--- config.mk ---
export PLATFORM = asap7
export DESIGN_NAME = shift_seq_r
export DESIGN_NICKNAME = d
export VERILOG_FILES = /design/src/rtl/shift_pkg.sv /design/src/rtl/polyshift_r_cf.sv /design/src/rtl/shift_seq_r.sv
export SDC_FILE = /design/constraint.sdc
export NUM_CORES = 1
export LEC_CHECK = 0
export ABC_AREA = 1
export ABC_CLOCK_PERIOD_IN_PS = 620
export BUFFER_PORTS_ARGS = -buffer_cell BUFx3_ASAP7_75t_R
export CORE_MARGIN = 1
export CORE_UTILIZATION = 55
export CORNER = TC
export DETAILED_ROUTE_END_ITERATION = 6
export PLACE_DENSITY = 0.8
export SKIP_LAST_GASP = 1
export SLEW_MARGIN = 15
export SYNTH_ARGS = -nofsm -noshare
export SYNTH_HDL_FRONTEND = slang
export SYNTH_SLANG_ARGS = --single-unit
--- constraint.sdc ---
# times in ps, capacitances in fF
create_clock -name clk_i -period 620 [get_ports clk_i]
set_input_delay 186 -clock clk_i [delete_from_list [all_inputs] [get_ports clk_i]]
set_output_delay 186 -clock clk_i [all_outputs]
set_load 3 [all_outputs]
--- src/rtl/shift_pkg.sv ---
// Shared definitions for the sequential right shifter: FSM state encoding.
package shift_pkg;

   typedef enum logic [1:0] {
      IDLE = 2'd0,
      RUN  = 2'd1,
      DONE = 2'd2
   } shift_seq_state_t;

endpackage : shift_pkg

--- src/rtl/polyshift_r_cf.sv ---
// Carry-out of a single right shift by shift_size_i: the last bit shifted out,
// or the incoming carry when the shift size is zero.
module polyshift_r_cf #(
   parameter int WORD_WIDTH = 8,
   parameter int STEP_WIDTH = $clog2(WORD_WIDTH)
) (
   input  logic                  cf_i,
   input  logic [STEP_WIDTH-1:0] shift_size_i,
   input  logic [WORD_WIDTH-2:0] data_i,
   output logic                  cf_o
);

   // Step never exceeds WORD_WIDTH-1, so data_i[step-1] is always in range.
   always_comb begin
      cf_o = cf_i;
      for (int i = 1; i < WORD_WIDTH; i++) begin
         if (shift_size_i == STEP_WIDTH'(i)) cf_o = data_i[i-1];
      end
   end

endmodule : polyshift_r_cf

--- src/rtl/shift_seq_r.sv ---
// Multi-cycle right shifter: shifts by up to WORD_WIDTH-1 bits per RUN cycle.
// Optional macro SHIFT_SEQ_R_ARITH_EN adds arith_i (sign fill instead of zero fill).
// Handshake: a transfer happens on a channel in any cycle where valid & ready are both high;
// flush_i wins over both handshakes, and reset wins over everything.
module shift_seq_r
   import shift_pkg::*;
#(
   parameter int WORD_WIDTH  = 8,
   parameter int COUNT_WIDTH = $clog2(WORD_WIDTH) + 2
) (
   input  logic                   clk_i,
   input  logic                   rst_n_i,
   input  logic                   req_valid_i,
   output logic                   req_ready_o,
   input  logic [WORD_WIDTH-1:0]  data_i,
   input  logic [COUNT_WIDTH-1:0] count_i,
   input  logic                   cf_i,
`ifdef SHIFT_SEQ_R_ARITH_EN
   input  logic                   arith_i,
`endif
   input  logic                   flush_i,
   output logic                   resp_valid_o,
   input  logic                   resp_ready_i,
   output logic [WORD_WIDTH-1:0]  data_o,
   output logic                   cf_o,
   output logic                   busy_o
);

   localparam int STEP_WIDTH = $clog2(WORD_WIDTH);
   localparam logic [COUNT_WIDTH-1:0] MAX_STEP = COUNT_WIDTH'(WORD_WIDTH - 1);

   shift_seq_state_t state, state_next;

   logic [WORD_WIDTH-1:0]  data_q;
   logic                   cf_q;
   logic [COUNT_WIDTH-1:0] rem_q;
   logic                   fill_q;

   logic [COUNT_WIDTH-1:0] step_c;
   logic [STEP_WIDTH-1:0]  step_s;
   logic [COUNT_WIDTH-1:0] rem_next;
   logic [WORD_WIDTH-1:0]  shifted;
   logic                   cf_step;
   logic                   accept;
   logic                   fill_in;

   assign accept = req_valid_i & req_ready_o;

`ifdef SHIFT_SEQ_R_ARITH_EN
   assign fill_in = arith_i & data_i[WORD_WIDTH-1];
`else
   assign fill_in = 1'b0;
`endif

   always_comb begin
      step_c = (rem_q > MAX_STEP) ? MAX_STEP : rem_q;
   end

   assign step_s   = step_c[STEP_WIDTH-1:0];
   assign rem_next = rem_q - step_c;

   // Sign fill is a zero-fill shift of the inverted word, inverted back.
   always_comb begin
      if (fill_q) shifted = ~((~data_q) >> step_c);
      else        shifted = data_q >> step_c;
   end

   polyshift_r_cf #(
      .WORD_WIDTH (WORD_WIDTH),
      .STEP_WIDTH (STEP_WIDTH)
   ) u_cf (
      .cf_i         (cf_q),
      .shift_size_i (step_s),
      .data_i       (data_q[WORD_WIDTH-2:0]),
      .cf_o         (cf_step)
   );

   always_ff @(posedge clk_i) begin
      if (!rst_n_i) state <= IDLE;
      else          state <= state_next;
   end

   always_comb begin
      state_next = state;
      case (state)
         IDLE:    if (accept) state_next = (count_i == '0) ? DONE : RUN;
         RUN:     if (rem_next == '0) state_next = DONE;
         DONE:    if (resp_valid_o && resp_ready_i) state_next = IDLE;
         default: state_next = IDLE;
      endcase
      if (flush_i) state_next = IDLE;
   end

   always_comb begin
      req_ready_o  = (state == IDLE);
      resp_valid_o = (state == DONE);
      busy_o       = (state != IDLE);
   end

   always_ff @(posedge clk_i) begin
      if (!rst_n_i) begin
         data_q <= '0;
         cf_q   <= 1'b0;
         rem_q  <= '0;
         fill_q <= 1'b0;
      end else if (!flush_i) begin
         if (accept) begin
            data_q <= data_i;
            cf_q   <= cf_i;
            rem_q  <= count_i;
            fill_q <= fill_in;
         end else if (state == RUN) begin
            data_q <= shifted;
            cf_q   <= cf_step;
            rem_q  <= rem_next;
         end
      end
   end

   assign data_o = data_q;
   assign cf_o   = cf_q;

endmodule : shift_seq_r

# --- Word-level counts from Yosys, hierarchy flattened ---
# Index checks and enable logic that the tools add are counted.
totals:
  rom_bits: 0
  wordCells: 52
  ff_bits: 16
  mem_count: 0
  ram_bits: 0
  latch_bits: 0
  out_inout_bits: 12
op_classes:
  n_div: 0
  bitwise: 3
  n_eq_ne: 12
  reduce_logical: 11
  addsub: 1
  shifts: 1
  magnitude_cmp: 1
  n_mux: 19
  multipliers: 0
ops:
  columns: ["cell", "count"]
  rows:
  - ["8-bit 2-to-1 mux", 2]
  - ["5-bit 2-to-1 mux", 3]
  - ["3-bit == test (second input constant)", 4]
  - ["5-bit zero test", 2]
  - ["1-bit 2-to-1 mux", 9]
  - ["2-bit 2-to-1 mux", 4]
  - ["8-bit nonzero test", 1]
  - ["8-bit by 5-bit right shift with 8-bit output", 1]
  - ["3-bit by 2-bit == test with 1-bit output (second input constant)", 2]
  - ["2-bit case mux with 3 select lines", 1]
  - ["3-bit AND reduction", 2]
  - ["5-bit by 3-bit > comparator with 1-bit output (second input constant)", 1]
  - ["5-bit subtractor", 1]
  - ["2-bit by 1-bit inequality test with 1-bit output (second input constant)", 2]
  - ["2-bit nonzero test", 2]
  - ["3-bit by 1-bit == test with 1-bit output (second input constant)", 1]
  - ["2-bit by 1-bit == test with 1-bit output (second input constant)", 1]
  - ["2-bit == test (second input constant)", 1]
  - ["2-bit zero test", 1]
  - ["2-bit inequality test (second input constant)", 1]
  - ["1-bit NOT", 2]
  - ["2-bit AND reduction", 1]
  - ["2-bit OR reduction", 1]
  - ["1-bit bitwise AND", 1]
  - ["1-bit logical AND", 1]

# --- Logic depth before layout (Yosys ltp) ---
# Gate-level depths: netlist of the first run.
depth:
  ltp_word: 12
  depth_mapped: 8
  ltp_nobuf: 7

# --- Cells and area by module ---
# Synthesis of the first run repeated with hierarchy kept, for this count alone.
hier_totals:
  hier_cells: 187
  hier_area_um2: 22.103
by_module_without_submodules:
  columns: ["module", "cells_per_inst", "n_inst", "area_per_inst_um2", "seq_area_each_um2"]
  rows:
  - ["shift_seq_r", 168, 1, 20.222, 4.666]
  - ["polyshift_r_cf", 19, 1, 1.881, 0.000]

# --- Worst setup path after synthesis of the first run ---
# OpenSTA, ideal clock, no wires.
synth_path:
  path_type: "input to register"
  startpoint: "in req_valid_i"
  endpoint: "reg cf_q, in the netlist cf_o"
  arrival_ps: 325.4
  setup_time_ps: 20.6
  path_buffers: 1
  slack_ps: 274.0
  cell_stages: 7
  required_ps: 599.4
  cell_sequence: "AND3x1 > BUFx6f > NOR2x2 > NAND2x2 > NAND2x2 > AO21x1 > AOI21x1"
synth_via:
  elab_chain_len: 3
  word_cells_on_any_way: 5
  cone_classes: "mux (1); bitwise (1); reduce/logical (3)"
synth_rtl:
  columns: ["element", "line_no", "source"]
  rows:
  - ["start, declared", "shift_seq_r.sv:13", "input logic req_valid_i,"]
  - ["1-bit bitwise AND *", "shift_seq_r.sv:47", "assign accept = req_valid_i & req_ready_o;"]
  - ["8-bit nonzero test (no source line) or 2-bit nonzero test (tied branches)", null, null]
  - ["3-bit AND reduction (no source line)", null, null]
  - ["end signal, assigned", "shift_seq_r.sv:109", "cf_q <= cf_i;"]
  - ["end signal, assigned", "shift_seq_r.sv:114", "cf_q <= cf_step;"]
  - ["end, declared", "shift_seq_r.sv:35", "logic cf_q;"]
# Every way passes the cells marked *; elsewhere a longest branch is shown, timed or not.
# A chain may end at the register's enable or synchronous reset.

# --- Final worst setup path of the first run ---
# Same ends and word-level chain as after synthesis.

==> impl_metrics.json, run 1 <==
{
  "min_from": "cf_o",
  "synth_xor_area_share_pct": 0,
  "synthCells": 182,
  "mostFrequentLayoutCell": "BUFx3",
  "synth_top_area_share_pct": 22.7,
  "wl_m2_um": 159,
  "wl_um": 451,
  "seq_area_frac_synth_pct": 22.7,
  "whs_path_depth": 2,
  "synth-simple-area-share_pct": 30.9,
  "finalMaxSlewViolations": 0,
  "r2r-start": "state[1]",
  "grt_overflow": 0,
  "yosysTopAreaCell": "DFFHQNx1",
  "synth_comb_area_leader": "compound AO/OA/AOI/OAI gates",
  "crit_type": "in -> reg",
  "dp_hpwl_um": 372,
  "avgSynthCellArea_um2": 0.113,
  "layout_common_cells": "BUFx3 (30), INVx1 (23), AO21x1 (20)",
  "cts_inserted_buffers": 3,
  "path_max_fanout": 15,
  "netlist_top_cells_area": "DFFHQNx1 (23%), AOI21x1 (10%), AO21x1 (8.5%), OAI21x1 (7.9%), OA21x2 (6.9%)",
  "cp-end-kind": "register",
  "hold_viol_final": 0,
  "power.density_mw_per_mm2": 4170,
  "first_pass_iters": 2,
  "core_um2": 35.9,
  "wl_per_cell_um": 1.78,
  "cp_slowest_stage_delay_ps": 84,
  "ir_drop_v": 0.00129,
  "ys_warn_count": 1,
  "setup_viol": 0,
  "dp_slack_ps": 168,
  "min_to": "cf_o",
  "initial_utilization_pct": 57.3,
  "htreeDepth": 1,
  "syn2layout_area_growth_pct": 17.5,
  "worst-r2r-setup-slack_ps": 287,
  "startpoint_type": "primary input",
  "postCtsSetupBuffers": 0,
  "num-fill-cells": 207,
  "drive_gt1_share_pct": 30.5,
  "p_leak_uw": 0.0202,
  "fin_ws_ps": 220,
  "timing.max_cap.violations": 0,
  "grt_pass1_wl_um": 770,
  "wl_m3_um": 229,
  "num_rows": 22,
  "diodes": 0,
  "syn_area_um2": 20.6,
  "drtAntennaViolNets": 0,
  "synth_fp_nets": 201,
  "critical_path_buf_inv_count": 1,
  "grt_use_total_pct": 9.01,
  "yosysUniqueCellTypes": 27,
  "reg2reg_to": "cf_o",
  "gp_congestion": 0.537,
  "postCtsResizedCells": 0,
  "io_buffers": 30,
  "ios": 31,
  "die_x_um": 8.12,
  "holdBufCountCts": 0,
  "status": "completed",
  "dp_cells": 250,
  "cts_buffer_depth": 2,
  "ff2ff_path_depth": 6,
  "required_ps": 654,
  "die_y_um": 8.12,
  "vias": 1732,
  "path_cells": "BUFx3, AND3x1, NOR2x2, NAND2x2, NAND2x2, AO21x1, AOI21x1",
  "crit_path_frequent_cell": "NAND2x2",
  "nNetsFinal": 230,
  "min_period_ps": 400,
  "finalClockSkew_ps": 4.15,
  "clk_latency_ps": 46,
  "drt_iter0_drc": 34,
  "dieArea_um2": 65.9,
  "post-route-period-util_pct": 64.6,
  "clk_pin_slew_ps": 33,
  "synth_compound_area_share_pct": 37.5,
  "viasPerCell": 6.82,
  "cp.arrival_ps": 434,
  "grt_pass1_vias": 1714,
  "finalSetupTns_ps": 0,
  "slew_headroom_pct": 52.3,
  "post-route-drc-count": 0,
  "cts_tree": "built",
  "fin_cells": 254,
  "crit_slowest_cell": "AND3x1",
  "hp-class": "reg -> reg",
  "cp_top_family": "simple AND/OR/NAND/NOR gates",
  "rsz0062_at_grt": "no",
  "cts-root-buf": "BUFx2",
  "synth_fa_ha_area_share_pct": 0,
  "grt_max_degree": 16,
  "fmax_mhz": 2500,
  "numClockSinks": 16,
  "tightest_slew_ps": 153,
  "synth_seq_cells": 16,
  "wl_m4_um": 48
}
==> routing by layer <==
layer	GRT usage, %	share of wire [%]
M3	18.8	51
M2	19.7	35
M4	2.62	11
M7	0	0
M5	2.49	2.9
M6	0	0
==> layout make-up <==
type / count / area [um2] / area share (%)
clock buffers: 4 / 0.335 / 1.39
inverters: 26 / 1.18 / 4.88
multi-input cells: 134 / 14.1 / 58.3
flip-flops and latches: 16 / 4.67 / 19.3
well taps: 44 / 1.28 / 5.30
repair buffers: 30 / 2.62 / 10.8
==> registers in the layout, indices dropped and copies added (netlist names) <==
signal / cells
data_o: 8
rem_q: 5
state: 2
cf_o: 1
==> cells by family (layout without fill, tap and decap cells) <==
family	Yosys count	in the layout
DFF	16	16
and+or+nand+nor	63	63
buffers and inverters	32	60
AOI/OAI and AO/OA	71	71
==> how the worst max path moves through the flow <==
| stage | to | startpoint | cells past startpoint | slack, ps |
|---|---|---|---|---|
| 2_1_floorplan | cf_o | req_valid_i | 7 | 274 |
| 3_3_place_gp | cf_o | req_valid_i | 7 | 177 |
| 3_5_place_dp | cf_o | req_valid_i | 7 | 168 |
| 4_1_cts | cf_o | req_valid_i | 7 | 221 |
| 5_1_grt | data_o[1] | req_valid_i | 7 | 207 |
| 6_report | cf_o | req_valid_i | 7 | 220 |
==> where the power goes <==
| group | leakage, uW | internal, uW | total, uW | switching (uW) |
|---|---|---|---|---|
| combinational | 0.0162 | 17.6 | 44.7 | 27.2 |
| sequential | 0.00359 | 33.8 | 37.4 | 3.60 |
| clock | 0.000341 | 7.94 | 18.7 | 10.7 |
==> metrics by stage <==
stage	total power, uW	hold WS [ps]	util [%]	cell area [um2]
2_1_floorplan	74.6	64.6	-	20.6
3_3_place_gp	82.4	67.1	66.4	23.9
3_5_place_dp	83.3	68.4	66.4	23.9
4_1_cts	101	67.9	67.3	24.2
5_1_grt	104	69.7	67.3	24.2
6_report	101	66.6	67.3	24.2
==> worst register-to-register path: cells and delay by family (launching register included) <==
kind | cells | stage delay, ps
flops | 1 | 81
simple gates | 4 | 200
compound gates | 2 | 42
==> synth_stat cells (all sizes together) <==
| cell type | n |
|---|---|
| DFFHQN | 16 |
| OAI22 | 2 |
| AOI211 | 1 |
| OA21 | 14 |
| NAND3 | 2 |
| NOR3 | 4 |
| AOI22 | 1 |
| OAI21 | 14 |
| INV | 26 |
| AOI221 | 1 |
| AND2 | 5 |
| NAND2 | 19 |
| AOI21 | 18 |
| OR2 | 2 |
| NOR2 | 18 |
| AO21 | 20 |
| AND3 | 5 |
| OR3 | 7 |
| OR4 | 1 |
| BUF | 6 |
Note: power is estimated with default switching activity, not from simulation.
==> run 2: changes to the inputs <==
ABC_CLOCK_PERIOD_IN_PS = 350   (was 620)
CORE_UTILIZATION = 50   (was 55)
PLACE_DENSITY = 0.77   (was 0.8)
clock period = 350 ps   (was 620 ps; I/O delays follow)
==> run 2 against run 1 <==
Die area up 7.5%; sequential share of layout area decreased by 0.39 points; largest cell class unchanged; non-clock buffer count grew 5; clock skew shrank 0.39 ps; worst setup slack lost 170 ps; critical endpoint is now busy_o; hold slack worse by 0.77 ps; cell count rose by 2.8%.
==> impl_metrics.json, run 2 (same netlist as run 1, synthesis figures left out) <==
{
  "ff2ff_path_depth": 7,
  "finalClockSkew_ps": 3.76,
  "cp-endpoint": "busy_o",
  "clk_latency_ps": 46,
  "dieArea_um2": 70.8,
  "post-route-drc-count": 0,
  "clk_pin_slew_ps": 32,
  "cts_tree": "built",
  "hp-class": "reg -> reg",
  "diodes": 0,
  "post-route-period-util_pct": 87.0,
  "largest_reg_flops": 8,
  "ios": 31,
  "die_y_um": 8.42,
  "cp-end-kind": "output pin",
  "die_x_um": 8.42,
  "cts-root-buf": "BUFx2",
  "register_area_um2": 4.67,
  "reg2reg_to": "rem_q[4]",
  "required_ps": 245,
  "drt_iter0_drc": 42,
  "postCtsResizedCells": 0,
  "holdBufCountCts": 0,
  "syn2layout_area_growth_pct": 19.9,
  "fmax_mhz": 3280,
  "numClockSinks": 16,
  "worst-r2r-setup-slack_ps": 82,
  "hold_viol_final": 0,
  "total_power_uw": 180,
  "num-fill-cells": 227,
  "wl_um": 448,
  "grt_max_degree": 14,
  "htreeDepth": 1,
  "cts_buffer_depth": 2,
  "r2r-start": "state[0]",
  "drtAntennaViolNets": 0,
  "timing.max_cap.violations": 0,
  "layout_common_cells": "BUFx3 (35), INVx1 (23), AO21x1 (20)",
  "viasPerCell": 6.42,
  "startpoint_type": "register",
  "postCtsSetupBuffers": 0,
  "slew_headroom_pct": 66.1,
  "io_buffers": 30,
  "tightest_slew_ps": 108,
  "fin_ws_ps": 45.4,
  "vias": 1675,
  "first_pass_iters": 4,
  "multi_input_area_um2": 14.1,
  "num_rows": 23,
  "rsz0062_at_grt": "no",
  "mostFrequentLayoutCell": "BUFx3",
  "gp_congestion": 0.515,
  "core_um2": 39.6,
  "status": "completed",
  "wl_per_cell_um": 1.72,
  "power.density_mw_per_mm2": 7300,
  "grt_overflow": 0,
  "crit_type": "reg -> out",
  "placed_area_um2": 24.3,
  "drive_gt1_share_pct": 32.1,
  "finalMaxSlewViolations": 0,
  "finalSetupTns_ps": 0,
  "min_period_ps": 305,
  "grt_use_total_pct": 8.47,
  "nNetsFinal": 235,
  "dp_hpwl_um": 372,
  "grt_pass1_wl_um": 731,
  "cts_inserted_buffers": 3,
  "path_max_fanout": 7,
  "startpoint": "state[1]",
  "initial_utilization_pct": 52.0,
  "grt_pass1_vias": 1616,
  "cp.arrival_ps": 200,
  "setup_viol": 0,
  "p_leak_uw": 0.0208,
  "ir_drop_v": 0.00232,
  "dp_slack_ps": 50.9,
  "fin_area_um2": 24.7
}
[run 2: changes by cell type in the layout (fill, tap and decap cells not counted), sizes merged]
cell,before,now
BUF,34,39
[run 2: per-layer routing]
| layer | GRT usage (%) | routed length (um) | vias up |
|---|---|---|---|
| M6 | 0 | 0 | 0 |
| M4 | 3.18 | 39 | 20 |
| M3 | 17.0 | 222 | 94 |
| M7 | 0 | 0 | - |
| M5 | 2.52 | 21 | 0 |
| M2 | 18.6 | 166 | 885 |
| M1 | - | - | 676 |
[run 2: area by class of cell]
cell class                 count  area share [%]
tap                           46            5.43
timing repair buffer          35            12.4
inverter                      26            4.78
sequential                    16            18.9
clock buffer                   4            1.36
multi-input combinational    134            57.1
[run 2: worst min path at each step]
| stage | startpoint | to | slack, ps | depth (start not counted) |
|---|---|---|---|---|
| 2_1_floorplan | cf_o | cf_o | 65 | 2 |
| 3_5_place_dp | cf_o | cf_o | 68 | 2 |
| 3_3_place_gp | cf_o | cf_o | 67 | 2 |
| 4_1_cts | cf_o | cf_o | 67 | 2 |
| 6_report | cf_o | cf_o | 66 | 2 |
| 5_1_grt | cf_o | cf_o | 70 | 2 |
[run 2: worst max-delay path: stages, from the launching register on]
cell,delay [ps]
DFFHQNx1,80
AND2x2,36
INVx1,14
BUFx3,23
[run 2: where the power goes]
part	internal (uW)	total (uW)	switching [uW]
clock	14.1	33.0	18.9
combinational	32.6	81.8	49.2
sequential	59.9	65.4	5.52
[run 2: per-stage QoR]
stage               util, %  hold WS [ps]  instances
global route           62.4          70.2        261
CTS                    62.4          67.1        261
global placement       61.5          66.9        257
detailed placement     61.5          67.9        257
floorplan                 -          64.6        182
finish                 62.4          65.9        261
==> run 3: changes to the inputs <==
CAP_MARGIN = 40   (was not set)
PLACE_DENSITY = not set   (was 0.77)
PLACE_DENSITY_LB_ADDON = 0.1   (was not set)
==> run 3 against run 2 <==
Core utilization shrank 0.22 points; cell count shrank 0.38%; hold slack gained 1.8 ps; critical endpoint unchanged; largest power group unchanged.
==> impl_metrics.json, run 3 (same netlist as run 1, synthesis figures left out) <==
{
  "status": "completed",
  "clk_latency_ps": 45,
  "rsz0062_at_grt": "no",
  "cp.arrival_ps": 199,
  "die_x_um": 8.42,
  "postCtsSetupBuffers": 0,
  "grt_pass1_wl_um": 719,
  "path_max_fanout": 7,
  "timing.max_cap.violations": 0,
  "cts_tree": "built",
  "switchingPower_uw": 72.6,
  "min_period_ps": 304,
  "p_int_uw": 106,
  "holdBufCountCts": 0,
  "drtAntennaViolNets": 0,
  "drive_gt1_share_pct": 31.8,
  "viasPerCell": 6.40,
  "mostFrequentLayoutCell": "BUFx3",
  "initial_utilization_pct": 52.0,
  "grt_max_degree": 14,
  "first_pass_iters": 2,
  "finalSetupTns_ps": 0,
  "finalClockSkew_ps": 3.02,
  "core_um2": 39.6,
  "power.density_mw_per_mm2": 7270,
  "num-fill-cells": 209,
  "share_seq_of_total_power_pct": 36.8,
  "p_sw_share_pct": 40.6,
  "grt_overflow": 0,
  "finalMaxSlewViolations": 0,
  "post-route-drc-count": 0,
  "fmax_mhz": 3290,
  "wl_m4_um": 56,
  "drt_iter0_drc": 8,
  "cts_buffer_depth": 2,
  "ios": 31,
  "numClockSinks": 16,
  "nNetsFinal": 234,
  "dp_hpwl_um": 359,
  "ir_drop_v": 0.00246,
  "postCtsResizedCells": 0,
  "die_y_um": 8.42,
  "setup_viol": 0,
  "clk_pin_slew_ps": 30,
  "pwr-share-clk_pct": 18.1,
  "num_rows": 23,
  "startpoint_type": "register",
  "syn2layout_area_growth_pct": 19.5,
  "post-route-period-util_pct": 86.9,
  "gp_congestion": 0.523,
  "wl_m3_um": 200,
  "htreeDepth": 1,
  "dieArea_um2": 70.8,
  "hp-class": "reg -> reg",
  "slew_headroom_pct": 66.0,
  "hold_viol_final": 0,
  "vias": 1665,
  "wl_m2_um": 161,
  "p_leak_uw": 0.0206,
  "diodes": 0,
  "wl_um": 436,
  "power_frac_comb_pct": 45.1,
  "largest_reg_flops": 8,
  "cp-end-kind": "output pin",
  "layout_common_cells": "BUFx3 (34), INVx1 (23), AO21x1 (20)",
  "cts-root-buf": "BUFx2",
  "dp_slack_ps": 24.8,
  "cts_inserted_buffers": 3,
  "required_ps": 245,
  "tightest_slew_ps": 109,
  "grt_use_total_pct": 8.22,
  "fin_ws_ps": 45.9,
  "io_buffers": 30,
  "wl_per_cell_um": 1.68,
  "crit_type": "reg -> out",
  "grt_pass1_vias": 1585
}
## run 3: path summary, 6_finish.rpt
path	from	to	slack [ps]	cells after the start
max	state[1]	busy_o	46	3
min	cf_o	cf_o	68	2
max reg2reg	state[1]	data_o[1]	64	6
min reg2reg	cf_o	cf_o	68	2
## run 3: layout make-up
class	instances	area, um2	area share [%]
multi-input combinational	134	14.1	57.3
inverter	26	1.18	4.80
tap	46	1.34	5.45
clock buffer	4	0.335	1.36
timing repair buffer	34	2.97	12.1
sequential	16	4.67	19.0
## run 3: layer usage
layer  GRT usage [%]  part of all wire, %  vias to the layer above
M1                 -                    -                      674
M2              18.6                   37                      845
M3              15.6                   46                      127
M4              3.18                   13                       19
M5              2.96                  4.1                        0
M6                 0                    0                        0
M7                 0                    0                        -
## run 3: power groups by stage
| stage | logic, uW | registers [uW] | clock network [uW] |
|---|---|---|---|
| floorplan | 65.5 | 66.5 | 0 |
| global placement | 80.0 | 67.9 | 0 |
| detailed placement | 80.6 | 68.0 | 0 |
| CTS | 80.8 | 65.7 | 32.9 |
| global route | 84.3 | 66.0 | 34.5 |
| finish | 80.6 | 65.7 | 32.4 |
## run 3: critical path, cell delays in order, from the launching register on
cell      delay [ps]
DFFHQNx1          80
AND2x2            36
INVx1             14
BUFx3             23
## run 3: per-stage QoR
step / std cells / hold slack (ps) / power [uW] / util (%) / area (um2)
after global placement: 256 / 68.0 / 148 / 61.3 / 24.3
final: 260 / 67.6 / 179 / 62.2 / 24.6
after floorplan: 182 / 64.6 / 132 / - / 20.6
after detailed placement: 256 / 68.7 / 149 / 61.3 / 24.3
after global routing: 260 / 70.0 / 185 / 62.2 / 24.6
after CTS: 260 / 67.9 / 179 / 62.2 / 24.6
